### src/rtl/heart_beat_monitor.sv
// heart_beat_monitor: receive-side liveness checker for a toggling heartbeat.
// It synchronises the heartbeat line, detects both edges, measures the
// edge-to-edge interval and runs a lock FSM over the classified intervals.
//
// Ports:
//   clk_i           monitor clock
//   srst_i          synchronous reset, active-high
//   heart_beat_i    heartbeat line, may be asynchronous to clk_i
//   locked_o        1 while in LOCKED
//   lost_o          1 while in LOST
//   fast_err_o      one-cycle pulse: interval shorter than the good window
//   slow_err_o      one-cycle pulse: interval longer than the window, or timeout
//   last_interval_o last classified interval in cycles, saturated
module heart_beat_monitor #(
  parameter int unsigned CLK_VALUE   = 100000000,
  parameter int unsigned SPEED_GRADE = 2,
  parameter int unsigned TOLERANCE   = 1000,
  parameter int unsigned LOCK_EDGES  = 3,
  parameter int unsigned SYNC_STAGES = 2,
  localparam int unsigned CNT_W = $clog2(CLK_VALUE / SPEED_GRADE + TOLERANCE + 2)
) (
  input  logic             clk_i,
  input  logic             srst_i,
  input  logic             heart_beat_i,
  output logic             locked_o,
  output logic             lost_o,
  output logic             fast_err_o,
  output logic             slow_err_o,
  output logic [CNT_W-1:0] last_interval_o
);

  localparam int unsigned EXP    = CLK_VALUE / SPEED_GRADE;
  localparam int unsigned WIN_LO = EXP - TOLERANCE;
  localparam int unsigned WIN_HI = EXP + TOLERANCE;
  localparam int unsigned SAT    = WIN_HI + 1;
  localparam int unsigned GOOD_W = $clog2(LOCK_EDGES + 1);

  typedef enum logic [1:0] {
    ST_ACQUIRE = 2'd0,
    ST_LOCKING = 2'd1,
    ST_LOCKED  = 2'd2,
    ST_LOST    = 2'd3
  } state_e;

  logic [SYNC_STAGES-1:0] sync_q, sync_d;
  logic                   edge_q, edge_d;
  logic [CNT_W-1:0]       cnt_q, cnt_d;
  logic                   to_fired_q, to_fired_d;
  state_e                 state_q, state_d;
  logic [GOOD_W-1:0]      good_q, good_d;
  logic [CNT_W-1:0]       last_q, last_d;
  logic                   fast_q, fast_d;
  logic                   slow_q, slow_d;
  logic                   locked_q, locked_d;
  logic                   lost_q, lost_d;

  logic edge_det;
  logic cnt_sat;
  logic timeout;
  logic int_good;
  logic int_fast;

  // Synchroniser chain, edge detect and interval counter.
  always_comb begin
    sync_d   = {sync_q[SYNC_STAGES-2:0], heart_beat_i};
    edge_d   = sync_q[SYNC_STAGES-1];
    edge_det = sync_q[SYNC_STAGES-1] ^ edge_q;
    cnt_sat  = (cnt_q == CNT_W'(SAT));
    // Timeout fires only once per silent stretch; an edge in the same cycle wins.
    timeout  = cnt_sat && !edge_det && !to_fired_q;
    int_fast = (cnt_q < CNT_W'(WIN_LO));
    int_good = !int_fast && (cnt_q <= CNT_W'(WIN_HI));

    cnt_d = cnt_q;
    if (edge_det) begin
      // The edge cycle itself is the first counted cycle of the next interval.
      cnt_d = CNT_W'(1);
    end else if (!cnt_sat) begin
      cnt_d = cnt_q + CNT_W'(1);
    end
    to_fired_d = !edge_det && (to_fired_q || timeout);
  end

  // Lock state machine: next state and registered outputs.
  always_comb begin
    state_d = state_q;
    good_d  = good_q;
    last_d  = last_q;
    fast_d  = 1'b0;
    slow_d  = 1'b0;

    unique case (state_q)
      ST_ACQUIRE, ST_LOST: begin
        // Reference edge only: starts measurement, nothing is classified.
        if (edge_det) begin
          state_d = ST_LOCKING;
          good_d  = '0;
        end
      end
      ST_LOCKING: begin
        if (edge_det) begin
          last_d = cnt_q;
          if (int_good) begin
            if (good_q == GOOD_W'(LOCK_EDGES - 1)) begin
              state_d = ST_LOCKED;
              good_d  = '0;
            end else begin
              good_d = good_q + GOOD_W'(1);
            end
          end else if (int_fast) begin
            fast_d = 1'b1;
            good_d = '0;
          end else begin
            slow_d  = 1'b1;
            state_d = ST_ACQUIRE;
            good_d  = '0;
          end
        end else if (timeout) begin
          slow_d  = 1'b1;
          state_d = ST_ACQUIRE;
          good_d  = '0;
        end
      end
      ST_LOCKED: begin
        if (edge_det) begin
          last_d = cnt_q;
          if (int_fast) begin
            fast_d  = 1'b1;
            state_d = ST_LOCKING;
            good_d  = '0;
          end else if (!int_good) begin
            slow_d  = 1'b1;
            state_d = ST_LOST;
            good_d  = '0;
          end
        end else if (timeout) begin
          slow_d  = 1'b1;
          state_d = ST_LOST;
          good_d  = '0;
        end
      end
      default: begin
        state_d = ST_ACQUIRE;
        good_d  = '0;
      end
    endcase

    locked_d = (state_d == ST_LOCKED);
    lost_d   = (state_d == ST_LOST);
  end

  // State and datapath registers.
  always_ff @(posedge clk_i) begin
    if (srst_i) begin
      sync_q     <= '0;
      edge_q     <= 1'b0;
      cnt_q      <= '0;
      to_fired_q <= 1'b0;
      state_q    <= ST_ACQUIRE;
      good_q     <= '0;
      last_q     <= '0;
      fast_q     <= 1'b0;
      slow_q     <= 1'b0;
      locked_q   <= 1'b0;
      lost_q     <= 1'b0;
    end else begin
      sync_q     <= sync_d;
      edge_q     <= edge_d;
      cnt_q      <= cnt_d;
      to_fired_q <= to_fired_d;
      state_q    <= state_d;
      good_q     <= good_d;
      last_q     <= last_d;
      fast_q     <= fast_d;
      slow_q     <= slow_d;
      locked_q   <= locked_d;
      lost_q     <= lost_d;
    end
  end

  assign locked_o        = locked_q;
  assign lost_o          = lost_q;
  assign fast_err_o      = fast_q;
  assign slow_err_o      = slow_q;
  assign last_interval_o = last_q;

endmodule
### config.mk
export PLATFORM = ihp-sg13g2
export DESIGN_NAME = heart_beat_monitor
export DESIGN_NICKNAME = d
export VERILOG_FILES = /design/src/rtl/heart_beat_monitor.sv
export SDC_FILE = /design/constraint.sdc
export NUM_CORES = 1
export LEC_CHECK = 0
export ABC_CLOCK_PERIOD_IN_PS = 1250
export BUFFER_PORTS_ARGS = -buffer_cell sg13g2_buf_2
export CORE_UTILIZATION = 52
export CTS_CLUSTER_SIZE = 7
export DETAILED_ROUTE_END_ITERATION = 6
export PLACE_DENSITY_LB_ADDON = 0.12
export SETUP_SLACK_MARGIN = 0.5
export SLEW_MARGIN = 10
export SYNTH_ARGS = -nofsm -noshare
export SYNTH_HDL_FRONTEND = slang
export SYNTH_SLANG_ARGS = --single-unit
### constraint.sdc
create_clock -name clk_i -period 1.25 [get_ports clk_i]
set_input_delay 0 -clock clk_i [delete_from_list [all_inputs] [get_ports clk_i]]
set_output_delay 0 -clock clk_i [all_outputs]
set_load 0.02 [all_outputs]
* Word-level counts from Yosys, hierarchy flattened
Cells that the tools add are included.
Operators by class: add/sub/neg operators 2, multiply operators 0, div/mod/pow operators 0, magnitude comparators 2, equal/unequal tests 10, shift operators 0, muxes and demuxes 35, bitwise operators 1, reductions and logical operators 14
Operators by type and width (number):
- $mux 2 | 18
- $add 26x1->26 const B | 1
- $eq 26x26->1 const B | 1
- $le 26x26->1 const B | 1
- $lt 26x26->1 const B | 1
- $mux 1 | 13
- $pmux 2 s3 | 2
- $eq 2x2->1 const B | 5
- $reduce_or 2->1 | 3
- $logic_and 1x1->1 | 4
- $ne 2x2->1 const B | 2
- $ne 4x4->1 const B | 1
- $pmux 1 s2 | 2
- $reduce_and 2->1 | 2
- $logic_not 1->1 | 3
- $add 2x1->2 const B | 1
- $eq 2x1->1 const B | 1
- $logic_not 2->1 | 1
- $logic_or 1x1->1 | 1
- $xor 1x1->1 | 1
Storage, ports and cells: register bits 64, latch bits 0, memory bits (writable) 0, bits in read-only memories 0, input bits 3, output and inout port bits 30, word-level logic and storage cells 76, memories 0

* Longest topological paths before layout
Gate-level depths: netlist of the first run.
word-level depth 8, gate-level depth with buffers 7

* Worst setup path before layout of the first run
No wires, ideal clock.
path type reg-to-reg, start point reg cnt_q[21], end point reg locked_q (netlist: locked_o), setup time 0.117 ns, data arrival time 1.243 ns, data required time 1.133 ns, setup slack -0.110 ns, stages on the path, launching flop included 8, path buffers 0, period minus slack after synthesis 1.360 ns, cell sequence dfrbpq_1 nand3_1 nor4_2 nand4_1 nor3_2 o21ai_1 nor4_2 and2_1
On the way: word-level cells in the longest chain between the ends 8
RTL lines:
- start, declared | line 47 | logic [CNT_W-1:0] cnt_q, cnt_d;
- start signal, assigned | line 169 | cnt_q <= cnt_d;
- $lt 26x26->1 | line 71 | int_fast = (cnt_q < CNT_W'(WIN_LO));
- $logic_not 1->1 | line 72 | int_good = !int_fast && (cnt_q <= CNT_W'(WIN_HI));
- $logic_and 1x1->1 | line 72
- $mux 2 | line 131 | end else if (!int_good) begin
- $mux 2 | line 127 | if (int_fast) begin
- $mux 2 | line 125 | if (edge_det) begin
- $pmux 2 s3 * | line 92 | unique case (state_q)
- $eq 2x2->1 * | line 148 | locked_d = (state_d == ST_LOCKED);
- end signal, assigned | line 176 | locked_q <= locked_d;
- end, declared | line 54 | logic locked_q, locked_d;
Mark *: on every way between the ends. The rest lies on a longest branch, timed or not. A chain may end at the register's enable or synchronous reset.

* Worst setup path in the final report of the first run
start point reg cnt_q[12], end point reg locked_q (netlist: locked_o)
Same word-level chain as after synthesis.

==> reports/results.ini, run 1 <==
[pwr]
peakVddDrop_uv=17800
cellPowerDensity_nw_per_um2=518
power_uw=4710
p_leak_uw=0.182

[detailed_routing]
wl_per_cell_um=21.9
ant_nets=0
num_vias=3174
vias_per_cell=5.35
drc=0
first_iter_violations=292
drt-total-wl_um=13000
drt_pass1_iterations=5

[setup_path]
cp.required_ns=1.46
cp-end-kind=register
ff2ff_setup_slack_ns=-0.21
crit_chain=buf_1 > nand4_1 > buf_4 > nor3_2 > and4_2 > and2_1 > o21ai_1 > o21ai_1 > and2_1
worstPathMaxFanout=4
cpPeakStageDelay_ns=0.21
r2r-start=cnt_q[12]
reg2reg_to=locked_o
crit_path_start_kind=register
crit_slowest_cell=and4_2
crit_arrival_ns=1.67
worst-setup-path-type=register to register
reg2reg_depth=9

[yosys]
ys_seq_area_share_pct=55.8
yosys.area.top_type=dfrbpq_1
synth_cell_types=27
yosysWarnings=1
synth_seq_cells=64
synth_area_leaders=dfrbpq_1 56%, nand2_1 9.7%, a21oi_1 5.0%, nor2_1 4.9%, xor2_1 4.1%
avgSynthCellArea_sq_um=16.7
synthCells=336
syn_area_sq_um=5620
synth_top_area_share_pct=55.8

[clock_tree]
htree_num_levels=4
cts.reportedPaths.clkPinSlew_ns=0.03
cts_sinks=64
clockBufferDepth=2
cts_tree=built
cts_made_buffers=17
clockRootBuffer=buf_4
insertion_delay_ns=0.33

[die]
ios=33
tapcell.inserted=0
initial_core_util_pct=53.3
fp.dieArea_sq_um=19300
rows=27
fp.dieW_um=139
core_area_sq_um=10500
die_y_um=139

[cells_and_area]
diodes=0
nets=585
syn_to_final_growth_pct=62.0
final_common_cell=buf_1
drive_above_1_share_pct=40.1
layout_common_cells=106 x buf_1, 64 x tiehi, 62 x nand2_2
fin_cells=593

[global_route]
grt_pass1_wl_um=19000
grt_util_all_layers_pct=8.72
grt.overflow.total=0
antenna_found_initial=0
first_global_vias=3076
grt_max_degree=17

[timing]
clock.fmax_mhz=686
finalCritPeriodShare_pct=117
hold_viol_final=0
rsz0062_at_grt=yes
worst_slew_pin_slew_ns=0.293
maxSlewViolCount=0
fin_crit_ns=1.46
drv_fanout=1
max_slew_margin_pct=88.3
setup_ws_ns=-0.208
finClkSkew_ns=0.00642
setup_viol=21

[job]
max-cap-violations=0

[hold_path]
whs_endpoint=last_interval_o[25]
hp-class=input pin to register
hold_depth=3
min-delay-start=srst_i

[placed_design]
port_buffers=32
routabilityCongestion=0.466
dp_hpwl_um=7900
place_inst=508

[status]
outcome=finished, violations left
violations=fanout limit, setup timing

## metrics by stage
step / setup WS (ns) / utilization, % / hold WS [ns] / TNS, ns / area (sq um)
detailed placement: -0.193 / 68.6 / 0.161 / -0.920 / 7230
floorplan: -0.0374 / - / 0.0901 / -0.0929 / 6460
global placement: -0.124 / 68.6 / 0.159 / -0.620 / 7230
finish: -0.208 / 86.4 / 0.0459 / -2.00 / 9100
CTS: -0.179 / 81.8 / 0.0245 / -1.30 / 8610
global route: -0.290 / 86.4 / 0.0378 / -4.23 / 9100
## timing repair
item                       CTS  global route
gates cloned                 0             0
hold endpoints to repair     2             0
gates resized for setup     85            60
setup endpoints to repair   61            61
setup buffers               34            19
pin swaps                   41            44
hold buffers                 2             0
## cell families (layout without fill, tap and decap cells)
kind of cell           after synthesis  count (layout)  share of synthesized area, %
AO/OA/AOI/OAI                       55              55                          9.75
XOR/XNOR                            26              26                          6.72
buffers and inverters               19             213                          2.23
flip-flops                          64              64                          55.8
other                                1              64                         0.129
AND/OR/NAND/NOR                    171             171                          25.4
## how the worst max path moves through the flow
stage          cells after the start         to       from
2_1_floorplan                      7  cnt_q[25]   cnt_q[0]
3_3_place_gp                       9  good_q[0]  cnt_q[15]
5_1_grt                            9   locked_o  cnt_q[12]
3_5_place_dp                       9  good_q[0]  cnt_q[15]
6_report                           9   locked_o  cnt_q[12]
4_1_cts                            8   locked_o  cnt_q[12]
## state kept, by name, indices dropped and copies added (netlist names)
| name | count |
|---|---|
| good_q | 2 |
| to_fired_q | 1 |
| locked_o | 1 |
| edge_q | 1 |
| lost_o | 1 |
| fast_err_o | 1 |
| slow_err_o | 1 |
| state_q | 2 |
| last_interval_o | 26 |
| cnt_q | 26 |
| sync_q | 2 |
## power by group
group          internal, uW  switching (uW)
Sequential             2790            9.51
Clock                  1080             601
Combinational           103             126
## layer usage
layer / global-route usage (%) / vias to the layer above / routed length [um]
Metal3: 11.5 / 137 / 4680
Metal4: 0.411 / 2 / 980
Metal1: - / 1625 / -
Metal5: 0 / - / 27
Metal2: 24.7 / 1410 / 7280
## worst max-delay path, delay by kind of cell, from the launching register on
kind                   cells  cell delay [ns]
AO/OA/AOI/OAI              2             0.30
buffers and inverters      2             0.20
flip-flops                 1             0.19
AND/OR/NAND/NOR            5             0.66
## final cells by class
class | count | area [sq um]
clock buffers | 30 | 486
flip-flops and latches | 64 | 3170
fillers | 313 | 1430
tie cells | 64 | 464
inverters | 7 | 38.1
multi-input cells | 252 | 2890
repair buffers | 176 | 2050
## cells in the mapped netlist
master	number
a21o_1	8
a21oi_1	31
a221oi_1	3
a22oi_1	2
and2_1	4
and4_1	1
buf_1	12
dfrbpq_1	64
inv_1	7
nand2_1	75
nand2b_1	8
nand3_1	9
nand3b_1	1
nand4_1	6
nor2_1	38
nor2_2	1
nor2b_1	4
nor3_1	10
nor3_2	2
nor4_1	7
nor4_2	2
o21ai_1	11
or2_1	2
or3_1	1
tiehi	1
xnor2_1	10
xor2_1	16
Note: power is estimated with default switching activity, not from simulation.
==> inputs of run 2 (changes only) <==
- ABC_AREA: not set -> 1
- CORE_UTILIZATION: 52 -> 53
- SETUP_SLACK_MARGIN: 0.5 -> not set
==> reports/results.ini, run 2 <==
[status]
outcome=finished, violations left
violations=fanout limit, setup timing

[die]
rows=27  ; unchanged
ios=33  ; unchanged
initial_core_util_pct=54.1  ; +0.78 points
die_y_um=139  ; -0.17%
tapcell.inserted=0  ; unchanged
fp.dieW_um=139  ; -0.17%
fp.dieArea_sq_um=19200  ; -0.35%
core_area_sq_um=10500  ; unchanged

[timing]
hold_viol_final=0  ; unchanged
maxSlewViolCount=0  ; unchanged
drv_fanout=1  ; unchanged
setup_viol=13  ; -38%
fin_setup_tns_ns=-0.757  ; +1.25 ns
finalCritPeriodShare_pct=110  ; -7.1 points
worst_slew_pin_slew_ns=0.209  ; -0.0844 ns
fin_crit_ns=1.37  ; -0.0888 ns
rsz0062_at_grt=yes
clock.fmax_mhz=730  ; +6.5%
setup_ws_ns=-0.119  ; +0.0888 ns
max_slew_margin_pct=91.7  ; +3.4 points
finClkSkew_ns=0.00530  ; -0.00113 ns

[yosys]
synth_flop_cell=dfrbpq_1
syn_area_sq_um=5700  ; +1.5%
yosysWarnings=1  ; unchanged
synthCells=386  ; +15%
ys_seq_area_share_pct=55.0  ; -0.80 points
synth_cell_types=24  ; -11%
synth_top_area_share_pct=55.0  ; -0.80 points
synthTopCellsByCount=64 x dfrbpq_1, 64 x inv_1, 49 x nor2_1, 43 x nand2_1, 42 x a21oi_1
avgSynthCellArea_sq_um=14.8  ; -12%
synth_seq_cells=64  ; unchanged
yosys.area.top_type=dfrbpq_1
synth_area_leaders=dfrbpq_1 55%, a21oi_1 6.7%, nor2_1 6.2%, inv_1 6.1%, nand2_1 5.5%

[hold_path]
min-delay-start=heart_beat_i
hp-class=input pin to register
hold_depth=3  ; unchanged

[detailed_routing]
ant_nets=0  ; unchanged
vias_per_cell=5.01  ; -6.3%
wl_per_cell_um=17.3  ; -21%
drt-total-wl_um=10500  ; -19%
first_iter_violations=218  ; -25%
drt_pass1_iterations=4  ; -1
route.metal3.wl_um=4120  ; -12%
num_vias=3054  ; -3.8%
wl_metal4_um=329  ; -66%
wl_metal2_um=6070  ; -17%
drc=0  ; unchanged

[pwr]
p_leak_uw=0.206  ; +13%
cellPowerDensity_nw_per_um2=592  ; +14%
peakVddDrop_uv=6080  ; -66%

[cells_and_area]
drive_above_1_share_pct=22.0  ; -18 points
diodes=0  ; unchanged
syn_to_final_growth_pct=39.8
layout_common_cells=105 x buf_1, 64 x tiehi, 59 x inv_1
fillers=480  ; +53%
utilization_pct=75.6  ; -11 points
final_common_cell=buf_1
nets=599  ; +2.4%

[setup_path]
crit_chain=nand2_2 > nor2b_2 > nand4_1 > nor2_2 > nand2b_2 > nor2_2 > nand2_2 > nor2b_2 > buf_2 > a21oi_1 > nor3_1
crit_arrival_ns=1.56  ; -0.11 ns
cpLargestDelayFamily=simple AND/OR/NAND/NOR gates
crit_slowest_cell=dfrbpq_2
crit_path_start_kind=register
cp-end-kind=register
cp.required_ns=1.44  ; -0.02 ns
r2r-start=cnt_q[0]
cpPeakStageDelay_ns=0.20  ; about the same
worst-setup-path-type=register to register
crit_buf_inv=1  ; -1
cp_num_cells=11  ; +2
crit_path_start=cnt_q[0]
reg2reg_depth=11  ; +2
worstPathMaxFanout=3  ; -1

[global_route]
grt_util_all_layers_pct=7.60  ; -1.1 points
grt.overflow.total=0  ; unchanged
first_global_vias=2984  ; -3.0%
grt_max_degree=17  ; unchanged
antenna_found_initial=0  ; unchanged
grt_pass1_wl_um=16800  ; -11%

[clock_tree]
cts_tree=built
htree_num_levels=4  ; unchanged
clockRootBuffer=buf_4
clockBufferDepth=2  ; unchanged
cts_sinks=64  ; unchanged
cts.reportedPaths.clkPinSlew_ns=0.03  ; about the same
insertion_delay_ns=0.34  ; about the same
cts_made_buffers=17  ; unchanged

[placed_design]
port_buffers=32  ; unchanged
dp_slack_ns=-0.0659  ; +0.127 ns
dp_hpwl_um=7350  ; -7.0%
routabilityCongestion=0.472  ; +1.2%

[job]
max-cap-violations=0  ; unchanged

-- run 2: cell count changes after synthesis, sizes merged, moves of 8 or more --
cell	before	now
a21oi	31	43
nor2	39	51
o21ai	11	31
nor3	12	28
inv	7	65
xor2	16	0
nor4	9	1
nor2b	4	17
xnor2	10	1
nand2	75	47
-- run 2: repair_timing --
item / 4_1_cts / 5_1_grt
setup buffers: 20 / 22
endpoints found under the setup margin: 13 / 23
gates resized for setup: 16 / 42
pin swaps: 6 / 24
hold buffers: 2 / 0
hold endpoints to repair: 8 / 0
-- run 2: final cells by class --
type | count | area (sq um) | area share, %
inverters | 65 | 368 | 4.62
flip-flops and latches | 64 | 3150 | 39.5
tie cells | 64 | 464 | 5.83
repair buffers | 139 | 1160 | 14.6
multi-input cells | 245 | 2320 | 29.2
clock buffers | 32 | 501 | 6.29
-- run 2: worst paths after layout --
check                   end  slack (ns)
setup / recovery  cnt_q[23]       -0.12
hold / removal    sync_q[0]        0.19
setup reg to reg  cnt_q[23]       -0.12
hold reg to reg   sync_q[1]        0.26
-- run 2: cells by family after synthesis --
kind of cell	synth area share, %
compound gates	12.1
other cells	0.127
xor+xnor	0.255
flops	55.0
simple gates	24.8
buf+inv	7.70
-- run 2: worst reg2reg max path, delay by kind of cell (launching register included) --
kind | cells | stage delay (ns)
and+or+nand+nor | 9 | 0.82
AOI/OAI and AO/OA | 1 | 0.07
buffers and inverters | 1 | 0.12
DFF | 1 | 0.20
-- run 2: routing by layer --
| layer | vias to the layer above | part of all wire (%) | track usage, % |
|---|---|---|---|
| Metal5 | - | 0 | 0 |
| Metal4 | 0 | 3.1 | 0 |
| Metal3 | 65 | 39 | 10.8 |
| Metal2 | 1347 | 58 | 21.0 |
| Metal1 | 1642 | - | - |
-- run 2: power breakdown --
| group | total, uW | internal [uW] | switching [uW] |
|---|---|---|---|
| clock network | 1700 | 1100 | 604 |
| registers | 2830 | 2810 | 11.7 |
| logic | 187 | 67.3 | 120 |
| total | 4710 | 3980 | 735 |
-- run 2: stage by stage --
stage / cells / instance area [sq um] / hold WS [ns] / power [uW]
detailed placement: 539 / 6920 / 0.146 / 3020
CTS: 593 / 7660 / 0.179 / 4740
floorplan: 449 / 6170 / 0.0901 / 2960
finish: 609 / 7970 / 0.187 / 4710
global route: 609 / 7970 / 0.177 / 4860
global placement: 539 / 6920 / 0.146 / 3010
==> inputs of run 3 (changes only) <==
--- a/config.mk
+++ b/config.mk
@@ -13,5 +13,4 @@
 export DETAILED_ROUTE_END_ITERATION = 6
 export PLACE_DENSITY_LB_ADDON = 0.12
-export SLEW_MARGIN = 10
 export SYNTH_ARGS = -nofsm -noshare
 export SYNTH_HDL_FRONTEND = slang
==> constraint.sdc (replaced) <==
create_clock -name clk_i -period 1.25 [get_ports clk_i]
set_input_delay 0.125 -clock clk_i [delete_from_list [all_inputs] [get_ports clk_i]]
set_output_delay 0.125 -clock clk_i [all_outputs]
set_load 0.02 [all_outputs]
==> reports/results.ini, run 3 (synthesized netlist as in run 2, its figures left out) <==
[clock_tree]
insertion_delay_ns=0.33  ; about the same
cts_made_buffers=17  ; unchanged
clockBufferDepth=2  ; unchanged
clockRootBuffer=buf_4
cts_sinks=64  ; unchanged
cts_tree=built
cts.reportedPaths.clkPinSlew_ns=0.03  ; about the same
htree_num_levels=4  ; unchanged

[timing]
fin_setup_tns_ns=-0.574  ; +0.182 ns
setup_viol=9  ; -4
hold_viol_final=0  ; unchanged
finClkSkew_ns=0.00536  ; +0.0000587 ns
setup_ws_ns=-0.109  ; +0.0104 ns
rsz0062_at_grt=yes
clock.fmax_mhz=736  ; +0.76%
fin_crit_ns=1.36  ; -0.0104 ns
drv_fanout=1  ; unchanged
worst_slew_pin_slew_ns=0.210  ; +0.000653 ns
maxSlewViolCount=0  ; unchanged
fin_hold_ws_ns=0.112  ; -0.0752 ns
max_slew_margin_pct=91.6  ; about the same
finalCritPeriodShare_pct=109  ; -0.83 points

[placed_design]
dp_slack_ns=-0.0938  ; -0.0279 ns
dp_hpwl_um=7540  ; +2.6%
port_buffers=32  ; unchanged
routabilityCongestion=0.471  ; -0.11%
place_inst=537  ; -0.37%

[status]
outcome=finished, violations left
violations=fanout limit, setup timing

[cells_and_area]
drive_above_1_share_pct=23.2  ; +1.2 points
layout_common_cells=99 x buf_1, 64 x tiehi, 56 x inv_1
diodes=0  ; unchanged
final-seq-area_sq_um=3150  ; about the same
fin_cells=600  ; -1.5%
multiInputGateArea_sq_um=2320  ; unchanged
fillers=491  ; +2.3%
final_common_cell=buf_1
nets=590  ; -1.5%
syn_to_final_growth_pct=38.6
utilization_pct=75.0  ; -0.64 points

[die]
rows=27  ; unchanged
initial_core_util_pct=54.1  ; unchanged
fp.dieArea_sq_um=19200  ; unchanged
fp.dieW_um=139  ; unchanged
tapcell.inserted=0  ; unchanged
die_y_um=139  ; unchanged
ios=33  ; unchanged
core_area_sq_um=10500  ; unchanged

[global_route]
metal4_usage_pct=0.267  ; +0.27 points
grt_util_all_layers_pct=8.04  ; +0.44 points
grt_pass1_wl_um=17800  ; +5.4%
grt_util_metal3_pct=11.1  ; +0.37 points
grt.overflow.total=0  ; unchanged
gr-usage-metal2_pct=22.3  ; +1.3 points
busiest_layer=Metal2
grt_max_degree=17  ; unchanged
first_global_vias=3031  ; +1.6%
antenna_found_initial=0  ; unchanged

[job]
max-cap-violations=0  ; unchanged

[detailed_routing]
drt_pass1_iterations=4  ; unchanged
wl_per_cell_um=17.6  ; +1.9%
vias_per_cell=4.95  ; -1.4%
drt-total-wl_um=10600  ; +0.43%
num_vias=2967  ; -2.8%
ant_nets=0  ; unchanged
drc=0  ; unchanged
first_iter_violations=215  ; -1.4%

[setup_path]
cp.required_ns=1.47  ; +0.03 ns
crit_arrival_ns=1.57  ; about the same
crit_path_start_kind=register
worstPathMaxFanout=4  ; +1
cp-end-kind=register
worst-setup-path-type=register to register

[pwr]
cellPowerDensity_nw_per_um2=598  ; +1.1%
peakVddDrop_uv=6570  ; +8.2%
p_leak_uw=0.207  ; +0.50%

[hold_path]
hp-class=input pin to register

[run 3: cell count changes in the layout (fill, tap and decap cells not counted), sizes merged]
cell / before / now
dlygate4sd3: 2 / 1
buf: 169 / 161
[run 3: report_power, final]
| part | switching (uW) | total, uW | internal [uW] |
|---|---|---|---|
| sequential | 11.7 | 2830 | 2810 |
| combinational | 123 | 189 | 65.8 |
| clock | 613 | 1710 | 1100 |
[run 3: path summary, 6_finish.rpt]
kind | cells after the start | from | to | slack, ns
worst max-delay path | 12 | cnt_q[21] | good_q[0] | -0.11
worst min-delay path | 4 | srst_i | cnt_q[23] | 0.11
worst max register to register | 12 | cnt_q[21] | good_q[0] | -0.11
worst min register to register | 1 | sync_q[0] | sync_q[1] | 0.26
[run 3: per-layer routing]
| layer | part of all wire (%) | wire length (um) |
|---|---|---|
| Metal5 | 0 | 0 |
| Metal4 | 4.6 | 486 |
| Metal3 | 38 | 3970 |
| Metal2 | 58 | 6110 |
[run 3: worst max-delay path, stage by stage, from the launching register on]
cell	delay, ns
dfrbpq_2	0.19
nand2_2	0.07
nor3_2	0.15
nand3_1	0.12
nor2_1	0.09
nor2_2	0.06
buf_1	0.08
nand2_2	0.04
nand2_2	0.08
inv_4	0.05
nand3_1	0.11
a21oi_1	0.09
nor2b_1	0.10
[run 3: cell type report]
| type | instances | share of cell area, % |
|---|---|---|
| sequential | 64 | 39.9 |
| clock buffer | 32 | 6.34 |
| multi-input combinational | 245 | 29.4 |
| timing repair buffer | 130 | 13.7 |
| tie | 64 | 5.88 |
| inverter | 65 | 4.78 |
[run 3: metrics by stage]
stage | area (sq um) | total power (uW)
after floorplan | 6170 | 2960
after global placement | 6900 | 3010
after detailed placement | 6900 | 3020
after CTS | 7750 | 4740
after global routing | 7900 | 4860
final | 7900 | 4730
[run 3: timing repair]
action / 4_1_cts / 5_1_grt
setup buffers: 28 / 9
setup endpoints to repair: 12 / 25
cloned: 0 / 0
pin swaps: 22 / 17
resized for setup: 31 / 36
hold buffers: 1 / 0
endpoints found under the hold margin: 1 / 0
